--- src/rtl/fft_sdf_ctrl.sv ---
// Frame controller for a radix-2 single-delay-feedback FFT pipeline: sequences a frame,
// drives per-stage butterfly selects and twiddle ROM addresses from per-stage sample counters.
module fft_sdf_ctrl #(
  parameter int N_PT = 64,
  localparam int LOG2N = $clog2(N_PT),
  localparam int AW = LOG2N - 1
) (
  input  logic                  clk,
  input  logic                  rstn,
  input  logic                  start,
  input  logic                  din_vld,
  input  logic [LOG2N-1:0]      stg_vld,
  input  logic                  fft_out_vld,
  output logic                  in_rdy,
  output logic [LOG2N-1:0]      stg_sel,
  output logic [LOG2N*AW-1:0]   tw_addr,
  output logic                  busy,
  output logic                  stop,
  output logic                  drop_err
);

  localparam logic [LOG2N:0] CNT_LAST = (LOG2N+1)'(N_PT - 1);

  typedef enum logic [1:0] {
    IDLE  = 2'd0,
    LOAD  = 2'd1,
    DRAIN = 2'd2,
    DONE  = 2'd3
  } state_t;

  state_t          state;
  state_t          state_nxt;
  logic [LOG2N:0]  in_cnt;
  logic [LOG2N:0]  out_cnt;
  logic            go;
  logic            in_acc;
  logic            out_acc;
  logic            in_last;
  logic            out_last;

  // in_rdy is a registered copy of (state == LOAD), so it doubles as the accept qualifier
  assign go       = (state == IDLE) && start;
  assign in_acc   = din_vld && in_rdy;
  assign out_acc  = fft_out_vld && ((state == LOAD) || (state == DRAIN));
  assign in_last  = in_acc && (in_cnt == CNT_LAST);
  assign out_last = out_acc && (out_cnt == CNT_LAST);

  always_ff @(posedge clk or negedge rstn) begin
    if (!rstn) begin
      state <= IDLE;
    end else begin
      state <= state_nxt;
    end
  end

  always_comb begin
    state_nxt = state;
    case (state)
      IDLE:    if (start) state_nxt = LOAD;
      LOAD: begin
        if (out_last)     state_nxt = DONE;
        else if (in_last) state_nxt = DRAIN;
      end
      DRAIN:   if (out_last) state_nxt = DONE;
      DONE:    state_nxt = IDLE;
      default: state_nxt = IDLE;
    endcase
  end

  // frame counters and registered status outputs (decoded from the next state)
  always_ff @(posedge clk or negedge rstn) begin
    if (!rstn) begin
      in_cnt   <= '0;
      out_cnt  <= '0;
      in_rdy   <= 1'b0;
      busy     <= 1'b0;
      stop     <= 1'b0;
      drop_err <= 1'b0;
    end else begin
      if (go)          in_cnt <= '0;
      else if (in_acc) in_cnt <= in_cnt + 1'b1;
      if (go)           out_cnt <= '0;
      else if (out_acc) out_cnt <= out_cnt + 1'b1;
      in_rdy   <= (state_nxt == LOAD);
      busy     <= (state_nxt != IDLE);
      stop     <= (state_nxt == DONE);
      drop_err <= din_vld && !in_rdy;
    end
  end

  // per-stage counters: stage s wraps every 2^(LOG2N-s) samples, MSB selects the butterfly
  for (genvar s = 0; s < LOG2N; s++) begin : g_stg
    localparam int CW = LOG2N - s;
    logic [CW-1:0] cnt;
    logic [CW-1:0] cnt_nxt;
    logic          sel_r;

    always_comb begin
      cnt_nxt = cnt;
      if (go)                        cnt_nxt = '0;
      else if (busy && stg_vld[s])   cnt_nxt = cnt + 1'b1;
    end

    always_ff @(posedge clk or negedge rstn) begin
      if (!rstn) begin
        cnt   <= '0;
        sel_r <= 1'b0;
      end else begin
        cnt   <= cnt_nxt;
        sel_r <= cnt_nxt[CW-1];
      end
    end

    assign stg_sel[s] = sel_r;

    if (s == LOG2N - 1) begin : g_last
      // last stage always multiplies by W^0
      assign tw_addr[s*AW +: AW] = '0;
    end else begin : g_tw
      logic [AW-1:0] tw_r;

      always_ff @(posedge clk or negedge rstn) begin
        if (!rstn) begin
          tw_r <= '0;
        end else if (cnt_nxt[CW-1]) begin
          tw_r <= AW'(cnt_nxt[CW-2:0]) << s;
        end else begin
          tw_r <= '0;
        end
      end

      assign tw_addr[s*AW +: AW] = tw_r;
    end
  end

endmodule

--- config.mk ---
export PLATFORM = asap7
export DESIGN_NAME = fft_sdf_ctrl
export DESIGN_NICKNAME = d
export VERILOG_FILES = /design/src/rtl/fft_sdf_ctrl.sv
export SDC_FILE = /design/constraint.sdc
export NUM_CORES = 1
export LEC_CHECK = 0
export ABC_AREA = 1
export CAP_MARGIN = 30
export CORE_MARGIN = 1
export CORE_UTILIZATION = 55
export CORNER = WC
export CTS_CLUSTER_SIZE = 16
export DETAILED_ROUTE_END_ITERATION = 6
export DONT_BUFFER_PORTS = 1
export GPL_TIMING_DRIVEN = 1
export PLACE_DENSITY = 0.74
export SYNTH_ARGS = -nofsm -noshare
export SYNTH_HDL_FRONTEND = slang
export SYNTH_SLANG_ARGS = --single-unit
--- constraint.sdc ---
# times in ps, capacitances in fF
create_clock -name clk -period 410 [get_ports clk]
set_input_delay 82 -clock clk [delete_from_list [all_inputs] [get_ports clk]]
set_output_delay 82 -clock clk [all_outputs]
set_load 5 [all_outputs]
--- asap7_excerpts/config.mk ---
# Excerpt of asap7/config.mk
# A value set with ?= is a default, which the design's own settings replace.
export DONT_USE_CELLS          = *x1p*_ASAP7* *xp*_ASAP7*
export DONT_USE_CELLS          += SDF* ICG*
export PLACE_DENSITY ?= 0.60
export MIN_ROUTING_LAYER       ?= M2
export MIN_CLK_ROUTING_LAYER   ?= M4
export MAX_ROUTING_LAYER       ?= M7
--- asap7_excerpts/tech.lef ---
# Excerpt of asap7/lef/asap7_tech_1x_201209.lef
LAYER M2
  TYPE ROUTING ;
  DIRECTION HORIZONTAL ;
  WIDTH 0.018 ;
  PITCH 0.045 0.036 ;
END M2
LAYER M3
  TYPE ROUTING ;
  DIRECTION VERTICAL ;
  PITCH 0.036 ;
  WIDTH 0.018 ;
END M3
LAYER M4
  TYPE ROUTING ;
  DIRECTION HORIZONTAL ;
  PITCH 0.048 ;
  WIDTH 0.024 ;
END M4
LAYER M5
  TYPE ROUTING ;
  DIRECTION VERTICAL ;
  PITCH 0.048 ;
  WIDTH 0.024 ;
END M5
LAYER M6
  TYPE ROUTING ;
  DIRECTION HORIZONTAL ;
  PITCH 0.064 ;
  WIDTH 0.032 ;
END M6
LAYER M7
  TYPE ROUTING ;
  DIRECTION VERTICAL ;
  PITCH 0.064 ;
  WIDTH 0.032 ;
  TYPE ROUTING ;
  DIRECTION VERTICAL ;
END M7
# Excerpt of asap7/lef/asap7sc7p5t_28_R_1x_220121a.lef
SITE asap7sc7p5t
  CLASS CORE ;
  SIZE 0.054 BY 0.270 ;
END asap7sc7p5t
--- asap7_excerpts/setRC.tcl ---
# Excerpt of asap7/setRC.tcl
# kohm/um and fF/um, for estimates until the routed wires are extracted.
set_layer_rc -layer M2 -resistance 4.62311E-02 -capacitance 1.84542E-01
set_layer_rc -layer M3 -resistance 3.63251E-02 -capacitance 1.53955E-01
set_layer_rc -layer M4 -resistance 2.03083E-02 -capacitance 1.89434E-01
set_layer_rc -layer M5 -resistance 1.93005E-02 -capacitance 1.71593E-01
set_layer_rc -layer M6 -resistance 1.18619E-02 -capacitance 1.76146E-01
set_layer_rc -layer M7 -resistance 1.25311E-02 -capacitance 1.47030E-01
set_wire_rc -signal -resistance 3.23151E-02 -capacitance 1.73323E-01
set_wire_rc -clock -resistance 5.13971E-02 -capacitance 1.44549E-01
--- asap7_excerpts/cells.lib ---
/* Excerpt of the cell library that the flow read, with its values unchanged. Cells: for some kinds
   of gate, the type with the most total area after synthesis of the first run. Some cells of the
   worst setup path after layout of the first run are included. Delay tables are given for some arcs
   of that path, cut to the rows and columns near its slews and loads. All files have the units and
   conditions of the first. Everything else is left out. */
/* asap7/lib/NLDM/asap7sc7p5t_AO_RVT_SS_nldm_211120.lib.gz */
library (asap7sc7p5t_AO_RVT_SS_nldm_211120) {
  delay_model : table_lookup;
  capacitive_load_unit (1,ff);
  leakage_power_unit : "1pW";
  time_unit : "1ps";
  voltage_unit : "1V";
  nom_temperature : 100;
  nom_voltage : 0.63;
  operating_conditions (PVT_0P63V_100C) {
    process : 1;
    temperature : 100;
    voltage : 0.63;
  }
  cell (AOI21x1_ASAP7_75t_R) {
    area : 0.11664;
    leakage_power () {
      value : 1808.77;
    }
    pin (Y) {
      direction : output;
      function : "(!A1 * !B) + (!A2 * !B)";
      max_capacitance : 23.04;
    }
    pin (A1) {
      direction : input;
      capacitance : 1.02945;
    }
    pin (A2) {
      direction : input;
      capacitance : 0.885352;
    }
    pin (B) {
      direction : input;
      capacitance : 1.06635;
    }
  }
}
/* asap7/lib/NLDM/asap7sc7p5t_INVBUF_RVT_SS_nldm_220122.lib.gz */
library (asap7sc7p5t_INVBUF_RVT_SS_nldm_211120) {
  lu_table_template (delay_template_7x7_x1) {
    variable_1 : input_net_transition;
    variable_2 : total_output_net_capacitance;
  }
  cell (BUFx2_ASAP7_75t_R) {
    area : 0.0729;
    leakage_power () {
      value : 1885.9;
    }
    pin (Y) {
      direction : output;
      function : "A";
      max_capacitance : 92.16;
      timing () {
        related_pin : "A";
        timing_sense : positive_unate;
        timing_type : combinational;
        cell_rise (delay_template_7x7_x1) {
          index_1 ("20, 40, 80");
          index_2 ("2.88, 5.76, 11.52");
          values ( \
            "35.1704, 44.8399, 63.53", \
            "41.9959, 51.6744, 70.2806", \
            "52.3365, 62.1418, 80.8792" \
          );
        }
      }
    }
    pin (A) {
      direction : input;
      capacitance : 0.5065;
    }
  }
  cell (INVx1_ASAP7_75t_R) {
    area : 0.04374;
    leakage_power () {
      value : 707.158;
    }
    pin (Y) {
      direction : output;
      function : "!A";
      max_capacitance : 46.08;
    }
    pin (A) {
      direction : input;
      capacitance : 0.578766;
    }
  }
}
/* asap7/lib/NLDM/asap7sc7p5t_SEQ_RVT_SS_nldm_220123.lib */
library (asap7sc7p5t_SEQ_RVT_SS_nldm_220123) {
  lu_table_template (delay_template_7x7) {
    variable_1 : input_net_transition;
    variable_2 : total_output_net_capacitance;
  }
  cell (DFFASRHQNx1_ASAP7_75t_R) {
    area : 0.37908;
    leakage_power () {
      value : 4004.39;
    }
    pin (QN) {
      direction : output;
      function : "IQN";
      max_capacitance : 46.08;
      timing () {
        related_pin : "CLK";
        timing_sense : non_unate;
        timing_type : rising_edge;
        cell_rise (delay_template_7x7) {
          index_1 ("40, 80");
          index_2 ("0.72, 1.44");
          values ( \
            "87.9139, 96.0466", \
            "98.813, 106.946" \
          );
        }
      }
    }
    pin (CLK) {
      direction : input;
      capacitance : 0.433982;
    }
    pin (D) {
      direction : input;
      capacitance : 0.527811;
    }
    pin (RESETN) {
      direction : input;
      capacitance : 0.704025;
    }
    pin (SETN) {
      direction : input;
      capacitance : 1.02641;
    }
    ff (IQN,IQNN) {
      clear : "!SETN";
      clocked_on : "CLK";
      next_state : "!D";
      preset : "!RESETN";
    }
  }
}
/* asap7/lib/NLDM/asap7sc7p5t_SIMPLE_RVT_SS_nldm_211120.lib.gz */
library (asap7sc7p5t_SIMPLE_RVT_SS_nldm_211120) {
  lu_table_template (delay_template_7x7_x1) {
    variable_1 : input_net_transition;
    variable_2 : total_output_net_capacitance;
  }
  cell (AND3x4_ASAP7_75t_R) {
    area : 0.20412;
    pin (Y) {
      direction : output;
      function : "(A * B * C)";
      max_capacitance : 184.32;
      timing () {
        related_pin : "C";
        timing_sense : positive_unate;
        timing_type : combinational;
        cell_rise (delay_template_7x7_x1) {
          index_1 ("20, 40, 80");
          index_2 ("2.88, 5.76");
          values ( \
            "44.1928, 50.754", \
            "48.4401, 54.904", \
            "55.1856, 61.9161" \
          );
        }
      }
    }
    pin (A) {
      direction : input;
      capacitance : 0.929651;
    }
    pin (B) {
      direction : input;
      capacitance : 0.88764;
    }
    pin (C) {
      direction : input;
      capacitance : 0.919501;
    }
  }
  cell (NAND2x1_ASAP7_75t_R) {
    area : 0.08748;
    pin (Y) {
      direction : output;
      function : "(!A) + (!B)";
      max_capacitance : 46.08;
      timing () {
        related_pin : "B";
        timing_sense : negative_unate;
        timing_type : combinational;
        cell_rise (delay_template_7x7_x1) {
          index_1 ("20, 40");
          index_2 ("1.44, 2.88");
          values ( \
            "22.3197, 31.8669", \
            "29.3877, 39.2225" \
          );
        }
      }
    }
    pin (A) {
      direction : input;
      capacitance : 0.924899;
    }
    pin (B) {
      direction : input;
      capacitance : 0.924444;
    }
  }
  cell (NOR2x1_ASAP7_75t_R) {
    area : 0.08748;
    pin (Y) {
      direction : output;
      function : "(!A * !B)";
      max_capacitance : 46.08;
      timing () {
        related_pin : "A";
        timing_sense : negative_unate;
        timing_type : combinational;
        cell_fall (delay_template_7x7_x1) {
          index_1 ("40, 80, 160");
          index_2 ("0.72, 1.44, 2.88");
          values ( \
            "23.6587, 28.3449, 35.9602", \
            "32.5823, 38.8807, 49.1963", \
            "45.3184, 54.0087, 68.5181" \
          );
        }
      }
      timing () {
        related_pin : "B";
        timing_sense : negative_unate;
        timing_type : combinational;
        cell_fall (delay_template_7x7_x1) {
          index_1 ("20, 40, 80");
          index_2 ("0.72, 1.44, 2.88");
          values ( \
            "15.4593, 19.281, 26.4083", \
            "20.5977, 25.8017, 33.9297", \
            "27.8939, 35.2207, 46.3748" \
          );
        }
      }
    }
    pin (A) {
      direction : input;
      capacitance : 0.940205;
    }
    pin (B) {
      direction : input;
      capacitance : 0.955654;
    }
  }
}
* The excerpt's cells in the synthesized netlist of the first run
** Cells by type
- DFFASRHQNx1 :: count 56, area 21.228 µm²
- INVx1 :: count 63, area 2.756 µm²
- AOI21x1 :: count 15, area 1.750 µm²
- BUFx2 :: count 23, area 1.677 µm²
- NAND2x1 :: count 18, area 1.575 µm²
- NOR2x1 :: count 18, area 1.575 µm²
- AND3x4 :: count 5, area 1.021 µm²
- other types (28) :: count 93, area 10.119 µm²
- all cells :: count 291, area 41.699 µm²

* Slew, load and delay along the final worst setup path of the first run
With extracted wires. A load is pins plus wire; the timer also models wire resistance, so a delay can differ from the table's value at that load.
** Start of the path
- Path kind :: register -> register
- Clock arrival at the launching flip-flop :: 86.3 ps
** Arcs
- DFFASRHQNx1 :: pins CLK->QN, edge in and out rise->rise, input wire delay 0.0 ps, input transition 74.9 ps, fanout 1, output load 0.52 fF, cell delay 95.2 ps, arrival at the output 181.5 ps
- BUFx2 :: pins A->Y, edge in and out rise->rise, input wire delay 0.0 ps, input transition 26.1 ps, fanout 6, output load 9.75 fF, cell delay 59.4 ps, arrival at the output 241.0 ps
- NOR2x1 :: pins A->Y, edge in and out rise->fall, input wire delay 1.0 ps, input transition 77.8 ps, fanout 1, output load 1.02 fF, cell delay 34.6 ps, arrival at the output 276.5 ps
- NAND2x1 :: pins B->Y, edge in and out fall->rise, input wire delay 0.1 ps, input transition 32.6 ps, fanout 2, output load 1.66 fF, cell delay 28.2 ps, arrival at the output 304.8 ps
- NOR2x1 :: pins B->Y, edge in and out rise->fall, input wire delay 0.2 ps, input transition 36.3 ps, fanout 2, output load 2.13 fF, cell delay 28.3 ps, arrival at the output 333.3 ps
- NAND2x1 :: pins B->Y, edge in and out fall->rise, input wire delay 0.2 ps, input transition 36.2 ps, fanout 2, output load 1.86 fF, cell delay 30.8 ps, arrival at the output 364.4 ps
- AND3x4 :: pins C->Y, edge in and out rise->rise, input wire delay 0.1 ps, input transition 38.3 ps, fanout 2, output load 1.19 fF, cell delay 44.3 ps, arrival at the output 408.7 ps
- AND2x2 :: pins B->Y, edge in and out rise->rise, input wire delay 0.1 ps, input transition 18.1 ps, fanout 1, output load 0.65 fF, cell delay 29.1 ps, arrival at the output 437.9 ps
** End of the path
- Data arrival time :: 438.0 ps
- Required time :: 472.3 ps
- Slack :: 34.3 ps

==> run_results.csv, run 1 <==
group,metric,value,unit
status,outcome,"completed",
min_path,min-delay-start,"stg_vld[5]",
timing,fin_setup_tns,0,ps
finish,n_fill_cell,417,
critical_path,path_max_fanout,6,
floorplanning,start_util,57.7,%
timing,tightest_slew,116,ps
critical_path,setup.worst_path.end_class,"flop",
synthesis,synth.distinct_cells,35,
critical_path,critPathKind,"flop to flop",
power_and_ir_drop,pwr-share-comb,44.6,%
finish,area_growth,9.51,%
timing,clock.fmax,2660,MHz
floorplanning,ios,51,
cts,clkTransAtPathRegs,75,ps
global_routing,grt_pass1_wl,960,um
synthesis,ys_ff_latch,56,
cts,cts_buffers,5,
global_routing,grt_overflow,0,
power_and_ir_drop,total_power,0.541,mW
synthesis,netlist_area,41.7,um^2
power_and_ir_drop,internal_power,0.319,mW
min_path,hold_depth,2,
timing,finalCriticalPeriod,376,ps
cts,worstSkewPairLatency,87,ps
drt,final_antenna_net_count,0,
finish,antenna_cells,0,
finish,final_nets,356,
job,maxCapViolCount,0,
critical_path,worstReg2RegStart,"busy",
cts,cts_max_path_buffers,2,
power_and_ir_drop,power.switching,0.221,mW
timing,hold_viol,0,
synthesis,avgSynthCellArea,0.143,um^2
timing,setup_violations,0,
synthesis,yosysSeqAreaShare,50.9,%
synthesis,synth-simple-area-share,22.9,%
power_and_ir_drop,peakVddDrop,3.01,mV
drt,vias,2325,
global_routing,grtUsageTotal,6.51,%
critical_path,crit_arrival,438,ps
synthesis,synth-xor-area-share,0.769,%
drt,drc,0,
timing,drv_slew,0,
drt,firstDrtPassIters,2,
place,place_congestion,0.545,
synthesis,synth_fa_ha_area_share,0,%
floorplanning,coreArea,72.3,um^2
synthesis,synth_comb_area_leader,"simple AND/OR/NAND/NOR gates",
min_path,hp-class,"primary input to flop",
floorplanning,die_w,10.7,um
finish,post-route-util,63.1,%
synthesis,ys.flop_type,"DFFASRHQNx1",
drt,avgViaCountPerCell,5.70,
critical_path,ff2ff_path_depth,7,
critical_path,regToRegSetupSlack,34,ps
synthesis,yosysTopAreaCell,"DFFASRHQNx1",
drt,wl,575,um
finish,drive_above_1_share,14.7,%
power_and_ir_drop,p_leak,378,nW
cts,cts_sinks,56,
synthesis,synthTopCellsByArea,"DFFASRHQNx1, INVx1, AOI21x1",
power_and_ir_drop,p_clk_share,13.0,%
floorplanning,die_area,115,um^2
synthesis,netlist.area_leader.share,50.9,%
timing,period_share,91.6,%
synthesis,synth_compound_area_share,11.8,%
synthesis,yosysWarningCount,1,
floorplanning,die_height,10.7,um
cts,cts-root-buf,"BUFx2",
cts,htree_levels,2,
power_and_ir_drop,p_seq_share,42.4,%
place,portBuffers,0,
critical_path,cp.required,472,ps
critical_path,r2r_end,"g_stg[2].g_tw.tw_r[4]",
synthesis,async_flop_share,100,%
timing,fin_skew,10.7,ps
drt,post_drt_wl_per_cell,1.41,um
global_routing,grt_pass1_vias,2219,
synthesis,synth_cells,291,
power_and_ir_drop,switching_share,40.9,%
drt,drt_first_iter_violations,60,
cts,cts_setup_buffers,0,
power_and_ir_drop,power_density,11800,mW/mm^2
timing,relSlewSlack,63.8,%
critical_path,worstSetupStartpointType,"flop",
place,hpwl,434,um
cts,cts_tree,"built",
global_routing,grt_max_degree,57,
floorplanning,row_count,31,
min_path,min_to,"g_stg[5].cnt",
timing,rsz0062_at_grt,"false",
==> final cells by class <==
type                            instances  area [um^2]  area share [%]
Tap cell                               62         1.81            3.96
Timing Repair Buffer                    5        0.481            1.05
Multi-Input combinational cell        137         14.8            32.4
Clock buffer                            8        0.948            2.08
Inverter                               69         3.30            7.22
Tie cell                               71         3.11            6.80
Sequential cell                        56         21.2            46.5
==> routing by layer <==
metal | up-vias | GRT usage, % | wire, um
M7 | - | 0 | 0
M6 | 0 | 0 | 0
M5 | 0 | 1.84 | 22
M4 | 30 | 3.32 | 68
M3 | 114 | 13.7 | 292
M2 | 1284 | 13.0 | 191
M1 | 897 | - | -
==> registers in the layout, indices dropped and copies added (netlist names) <==
name and count:
in_rdy 1, busy 1, in_cnt 7, g_stg.cnt 21, g_stg.g_tw.tw_r 15, out_cnt 7
stop 1, drop_err 1, state 2
==> cell families after synthesis <==
kind of cell / Yosys count
other cells: 2
buf+inv: 96
compound gates: 45
flops: 56
simple gates: 90
xor+xnor: 2
==> critical path: stages, from the launching register on <==
cell and delay, ps:
DFFASRHQNx1 95, BUFx2 59, NOR2x1 35, NAND2x1 28, NOR2x1 28, NAND2x1 31
AND3x4 44, AND2x2 29
==> power by group through the flow <==
stage | clock (mW) | combinational, mW | sequential (mW)
detailed placement | 0 | 0.240 | 0.233
finish | 0.0701 | 0.241 | 0.230
CTS | 0.0709 | 0.243 | 0.230
global route | 0.0743 | 0.254 | 0.233
floorplan | 0 | 0.242 | 0.227
global placement | 0 | 0.237 | 0.233
==> synthesized netlist by cell type (all sizes together), types with 5 or more instances <==
cell type  instances
AND2              13
AND3              21
NAND2             19
BUF               27
NAND3              7
DFFASRHQN         56
AO21              15
INV               69
AOI21             15
OAI21              6
NOR2              20
OA21               5
==> worst max-delay path by stage <==
stage	start	to	cells after the start
2_1_floorplan	in_rdy	in_cnt[6]	8
3_3_place_gp	busy	g_stg[3].cnt[2]	7
3_5_place_dp	busy	g_stg[3].cnt[2]	7
4_1_cts	busy	g_stg[2].g_tw.tw_r[4]	7
6_report	busy	g_stg[2].g_tw.tw_r[4]	7
5_1_grt	busy	g_stg[2].g_tw.tw_r[4]	7
==> cells in the final DEF (no fill, tap or decap), drive strengths merged <==
| cell | n |
|---|---|
| DFFASRHQN | 56 |
| AOI21 | 15 |
| NAND3 | 7 |
| AND4 | 2 |
| AND2 | 13 |
| BUF | 13 |
| OA21 | 5 |
| OR2 | 2 |
| AO21 | 15 |
| OR3 | 4 |
| TIELO | 15 |
| TIEHI | 56 |
| XOR2 | 1 |
| INV | 69 |
| NAND2 | 19 |
| OAI21 | 6 |
| AND3 | 21 |
| NOR3 | 2 |
| NOR2 | 20 |
| AOI211 | 3 |
| OA211 | 1 |
| XNOR2 | 1 |
==> metrics by stage <==
stage	worst slack, ps	instance area, um^2	cells	hold WS, ps
global route	21.2	45.7	408	1.49
CTS	34.1	45.7	408	6.24
global placement	51.4	44.4	397	55.5
finish	34.3	45.7	408	8.03
detailed placement	48.4	44.4	397	55.5
floorplan	69.5	44.7	360	53.8
==> timing repair <==
action,CTS,global route
hold buffers,3,0
hold endpoints to repair,57,0
setup endpoints to repair,0,0
Power figures use the tool's default switching activity.
==> run 2: changes to the inputs <==
--- a/config.mk
+++ b/config.mk
@@ -15,6 +15,7 @@
 export DONT_BUFFER_PORTS = 1
 export GPL_TIMING_DRIVEN = 1
 export PLACE_DENSITY = 0.74
+export RECOVER_POWER = 100
 export SYNTH_ARGS = -nofsm -noshare
 export SYNTH_HDL_FRONTEND = slang
 export SYNTH_SLANG_ARGS = --single-unit
==> constraint.sdc (replaced) <==
# times in ps, capacitances in fF
create_clock -name clk -period 370 [get_ports clk]
set_input_delay 74 -clock clk [delete_from_list [all_inputs] [get_ports clk]]
set_output_delay 74 -clock clk [all_outputs]
set_load 5 [all_outputs]
==> run 2 against run 1 <==
The run now ends with max-slew violations unresolved. Final cell count up 3.7%. Combinational power up 15%. Global-route usage about the same. Sequential share of layout area down 0.53 points. Critical endpoint is now g_stg[3].cnt[2]. Largest cell class unchanged.
==> run_results.csv, run 2 (synthesized netlist as in run 1, its figures left out) <==
group,metric,value,unit
status,outcome,"complete, but fails checks",
status,violations,"max-slew violations",
finish,antenna_cells,0,
drt,firstDrtPassIters,3,
finish,multi_input_area,14.6,um^2
power_and_ir_drop,peakVddDrop,3.21,mV
cts,worstSkewPairLatency,90,ps
job,maxCapViolCount,0,
drt,vias,2406,
drt,wl,580,um
finish,final_nets,371,
floorplanning,start_util,57.7,%
cts,cts-root-buf,"BUFx2",
global_routing,grtUsageTotal,6.46,%
timing,finalCriticalPeriod,359,ps
critical_path,setup.worst_path.end_class,"flop",
cts,cts_max_path_buffers,2,
power_and_ir_drop,power_density,12800,mW/mm^2
place,place_ws,16.4,ps
finish,area_growth,10.8,%
timing,relSlewSlack,-14.4,%
timing,rsz0062_at_grt,"false",
cts,cts_tree,"built",
floorplanning,ios,51,
floorplanning,row_count,31,
timing,hold_viol,0,
finish,final_cell_mix,"INVx1, DFFASRHQNx1, TIEHIx1",
floorplanning,coreArea,72.3,um^2
cts,htree_levels,2,
floorplanning,die_height,10.7,um
timing,clock.fmax,2790,MHz
place,portBuffers,0,
place,hpwl,435,um
drt,drc,0,
timing,setup_violations,0,
finish,largestRegisters,"g_stg.cnt x21, g_stg.g_tw.tw_r x15",
critical_path,crit_arrival,422,ps
min_path,hp-class,"primary input to flop",
critical_path,cp.required,433,ps
drt,avgViaCountPerCell,5.69,
global_routing,grt_max_degree,57,
drt,drt_first_iter_violations,25,
global_routing,grt_pass1_wl,962,um
finish,final_common_cell,"INVx1",
drt,post_drt_wl_per_cell,1.37,um
cts,cts_buffers,5,
timing,fin_skew,10.9,ps
critical_path,worstSetupStartpointType,"flop",
finish,drive_above_1_share,17.5,%
finish,ff_latch_area,21.2,um^2
finish,stdcell_area,46.2,um^2
place,place_congestion,0.554,
global_routing,grt_overflow,0,
finish,n_fill_cell,391,
timing,fin_ws,11.4,ps
timing,fin_setup_tns,0,ps
cts,cts_sinks,56,
global_routing,grt_pass1_vias,2263,
critical_path,regToRegSetupSlack,11,ps
timing,drv_slew,57,
place,placed_area,44.8,um^2
critical_path,path_max_fanout,10,
timing,period_share,96.9,%
finish,top_register,"g_stg.cnt",
finish,largest_reg_flops,21,
cts,clkTransAtPathRegs,82,ps
floorplanning,die_w,10.7,um
drt,final_antenna_net_count,0,
critical_path,critPathKind,"flop to flop",
power_and_ir_drop,p_leak,385,nW
floorplanning,die_area,115,um^2
timing,tightest_slew,366,ps
[run 2: cell types whose count changed in the layout (fill, tap and decap cells not counted), sizes merged]
cell,previous run,this run
INV,69,72
BUF,13,25
[run 2: per-stage QoR]
step	utilization (%)	power (mW)	instances	hold slack, ps
2_1_floorplan	-	0.520	360	45.8
3_3_place_gp	62.0	0.526	402	47.4
3_5_place_dp	62.0	0.529	402	47.2
4_1_cts	64.0	0.593	420	0.0142
5_1_grt	63.9	0.613	423	1.84
6_report	63.9	0.590	423	6.59
[run 2: timing repair]
action,in CTS,in global routing
endpoints found under the hold margin,62,1
setup buffers,1,2
hold buffers,9,1
setup endpoints to repair,1,5
pin swaps,0,2
[run 2: report_power, final]
part / internal (mW) / switching, mW
logic: 0.109 / 0.168
registers: 0.215 / 0.0366
clock network: 0.0154 / 0.0452
total: 0.340 / 0.250
[run 2: cell type report]
type / count / share of cell area (%)
Clock buffer: 5 / 0.789
Clock inverter: 3 / 0.600
Inverter: 69 / 7.10
Multi-Input combinational cell: 137 / 31.5
Sequential cell: 56 / 46.0
Tap cell: 62 / 3.91
Tie cell: 71 / 6.72
Timing Repair Buffer: 20 / 3.38
[run 2: routing by layer]
metal  track usage (%)  wire, um  vias to the layer above
M1                   -         -                      927
M2                13.3       202                     1322
M3                13.3       286                      127
M4                2.96        66                       30
M5                2.10        25                        0
M6                   0         0                        0
M7                   0         0                        -
[run 2: path summary, 6_finish.rpt]
check / startpoint / to / cells past startpoint
setup / recovery: busy / g_stg[3].cnt[2] / 7
hold / removal: stg_vld[2] / g_stg[2].cnt[0] / 4
setup reg to reg: busy / g_stg[3].cnt[2] / 7
hold reg to reg: g_stg[1].cnt[4] / g_stg[1].g_tw.tw_r[4] / 1
max in group asynchronous: rstn / g_stg[0].cnt[2] / 2
min in group asynchronous: rstn / g_stg[3].cnt[1] / 2
[run 2: critical path, cell delays in order (launching register included)]
cell and delay, ps:
DFFASRHQNx1 108, BUFx6f 42, INVx8 21, AND3x1 39, INVx1 21, OR2x2 46, AOI21x1 19, OA21x2 35
==> run 3: changes to the inputs <==
--- a/config.mk
+++ b/config.mk
@@ -13,7 +13,7 @@
 export CTS_CLUSTER_SIZE = 16
 export DETAILED_ROUTE_END_ITERATION = 6
 export DONT_BUFFER_PORTS = 1
-export GPL_TIMING_DRIVEN = 1
+export GPL_TIMING_DRIVEN = 0
 export PLACE_DENSITY = 0.74
 export RECOVER_POWER = 100
 export SYNTH_ARGS = -nofsm -noshare
==> run 3 against run 2 <==
The run still ends with max-slew violations unresolved. Sequential cell count unchanged. Critical path type unchanged. Clock skew about the same. Combinational power increased by 13%. Worst hold slack improved by 10 ps. Sequential share of layout area decreased by 3.0 points. First-iteration DRC count increased by 120%. Critical path depth unchanged. Total power increased by 6.7%.
==> run_results.csv, run 3 (synthesized netlist as in run 1, its figures left out) <==
group,metric,value,unit
status,outcome,"complete, but fails checks",
status,violations,"max-slew violations",
finish,area_growth,18.4,%
floorplanning,die_height,10.7,um
drt,avgViaCountPerCell,5.54,
finish,multi_input_area,15.0,um^2
global_routing,grt_pass1_wl,1.08,mm
cts,cts-root-buf,"BUFx2",
timing,relSlewSlack,-17.3,%
power_and_ir_drop,peakVddDrop,3.27,mV
place,placed_area,46.5,um^2
timing,period_share,98.3,%
floorplanning,die_area,115,um^2
drt,final_antenna_net_count,0,
floorplanning,start_util,57.7,%
place,hpwl,476,um
global_routing,grt_overflow,0,
drt,post_drt_wl_per_cell,1.43,um
min_path,hold_depth,3,
power_and_ir_drop,switching_share,41.4,%
cts,cts_max_path_buffers,2,
power_and_ir_drop,p_leak,461,nW
cts,htree_levels,2,
cts,clkTransAtPathRegs,78,ps
critical_path,setup.worst_path.end_class,"flop",
place,place_inst,422,
floorplanning,ios,51,
drt,drc,0,
critical_path,critPathKind,"flop to flop",
finish,ff_latch_area,21.2,um^2
critical_path,cp.required,434,ps
finish,final_cell_mix,"INVx1, DFFASRHQNx1, TIEHIx1",
power_and_ir_drop,power.switching,0.261,mW
min_path,hp-class,"primary input to flop",
power_and_ir_drop,internal_power,0.369,mW
drt,drt_first_iter_violations,56,
critical_path,path_max_fanout,4,
timing,rsz0062_at_grt,"true",
critical_path,crit_slowest_cell,"DFFASRHQNx1",
finish,drive_above_1_share,26.1,%
power_and_ir_drop,power_density,12800,mW/mm^2
finish,final_nets,401,
global_routing,grt_pass1_vias,2482,
finish,n_fill_cell,372,
global_routing,grt_max_degree,57,
timing,tightest_slew,375,ps
finish,largestRegisters,"g_stg.cnt x21, g_stg.g_tw.tw_r x15",
critical_path,crit_arrival,428,ps
timing,finalCriticalPeriod,364,ps
finish,top_register,"g_stg.cnt",
cts,cts_buffers,5,
finish,stdcell_area,49.4,um^2
timing,drv_slew,57,
critical_path,max_stage_delay,118,ps
cts,cts_tree,"built",
drt,firstDrtPassIters,3,
cts,worstSkewPairLatency,88,ps
power_and_ir_drop,pwr-share-comb,50.0,%
finish,final_cell_count_no_fill,453,
floorplanning,row_count,31,
timing,setup_violations,0,
finish,final_common_cell,"INVx1",
timing,fin_skew,10.9,ps
place,portBuffers,0,
floorplanning,die_w,10.7,um
timing,clock.fmax,2750,MHz
job,maxCapViolCount,0,
place,place_congestion,0.531,
finish,largest_reg_flops,21,
finish,antenna_cells,0,
timing,hold_viol,0,
critical_path,ff2ff_path_depth,7,
power_and_ir_drop,p_seq_share,39.5,%
drt,wl,649,um
global_routing,grtUsageTotal,7.24,%
critical_path,cp_cell_sequence,"XNOR2x2 > NOR2x2 > INVx3 > NOR2x1 > INVx1 > NAND2x1 > AND3x1",
drt,vias,2509,
floorplanning,coreArea,72.3,um^2
cts,cts_sinks,56,
power_and_ir_drop,p_clk_share,10.6,%
critical_path,worstSetupStartpointType,"flop",
run 3: cell types whose count changed in the layout (fill, tap and decap cells not counted), sizes merged:
cell	previous run	this run
BUF	25	56
INV	72	71
run 3: worst paths after layout:
check,startpoint,endpoint,slack [ps]
worst max-delay path,state[1],out_cnt[1],6
worst min-delay path,stg_vld[5],g_stg[5].cnt,17
worst max register to register,state[1],out_cnt[1],6
worst min register to register,out_cnt[5],out_cnt[5],82
max in group asynchronous,rstn,g_stg[0].cnt[3],206
min in group asynchronous,rstn,g_stg[4].g_tw.tw_r[4],75
run 3: timing repair:
| action | in CTS | in global routing |
|---|---|---|
| cloned | 0 | 0 |
| setup buffers | 4 | 9 |
| pin swaps | 2 | 6 |
| hold buffers | 8 | 2 |
| endpoints found under the hold margin | 61 | 3 |
| endpoints found under the setup margin | 14 | 15 |
run 3: area by class of cell:
cell class / count / area share, %
clock buffers: 6 / 1.15
tie cells: 71 / 6.29
clock inverters: 2 / 0.325
repair buffers: 23 / 3.40
plain buffers: 27 / 4.99
well taps: 62 / 3.66
multi-input cells: 137 / 30.4
inverters: 69 / 6.73
flip-flops and latches: 56 / 43.0
run 3: power groups by stage:
stage	Sequential (mW)	Combinational (mW)	Clock, mW
global placement	0.255	0.284	0
finish	0.249	0.315	0.0667
floorplan	0.252	0.268	0
detailed placement	0.256	0.288	0
CTS	0.249	0.303	0.0672
global route	0.252	0.330	0.0708
run 3: through the flow:
step	setup slack [ps]	power, mW	utilization, %	hold slack [ps]	TNS [ps]
final	6.23	0.630	68.3	17.0	0
after global routing	-2.52	0.653	68.3	7.98	-6.85
after CTS	0.683	0.619	66.9	0.295	0
after detailed placement	-5.54	0.544	64.3	47.4	-29.6
after global placement	-0.667	0.539	64.3	47.3	-0.756
after floorplan	29.5	0.520	-	45.8	0
run 3: per-layer routing:
metal	part of all wire (%)	track usage, %	wire length [um]
M2	34	14.7	223
M6	0	0	0
M7	0	0	0
M3	51	15.4	332
M5	3.7	2.14	24
M4	11	3.07	70
run 3: worst max-delay path, delay by kind of cell, from the launching register on:
| kind | cells | cell delay (ps) |
|---|---|---|
| buffers and inverters | 2 | 39 |
| DFF | 1 | 118 |
| and+or+nand+nor | 4 | 107 |
| xor gates and xnor gates | 1 | 74 |
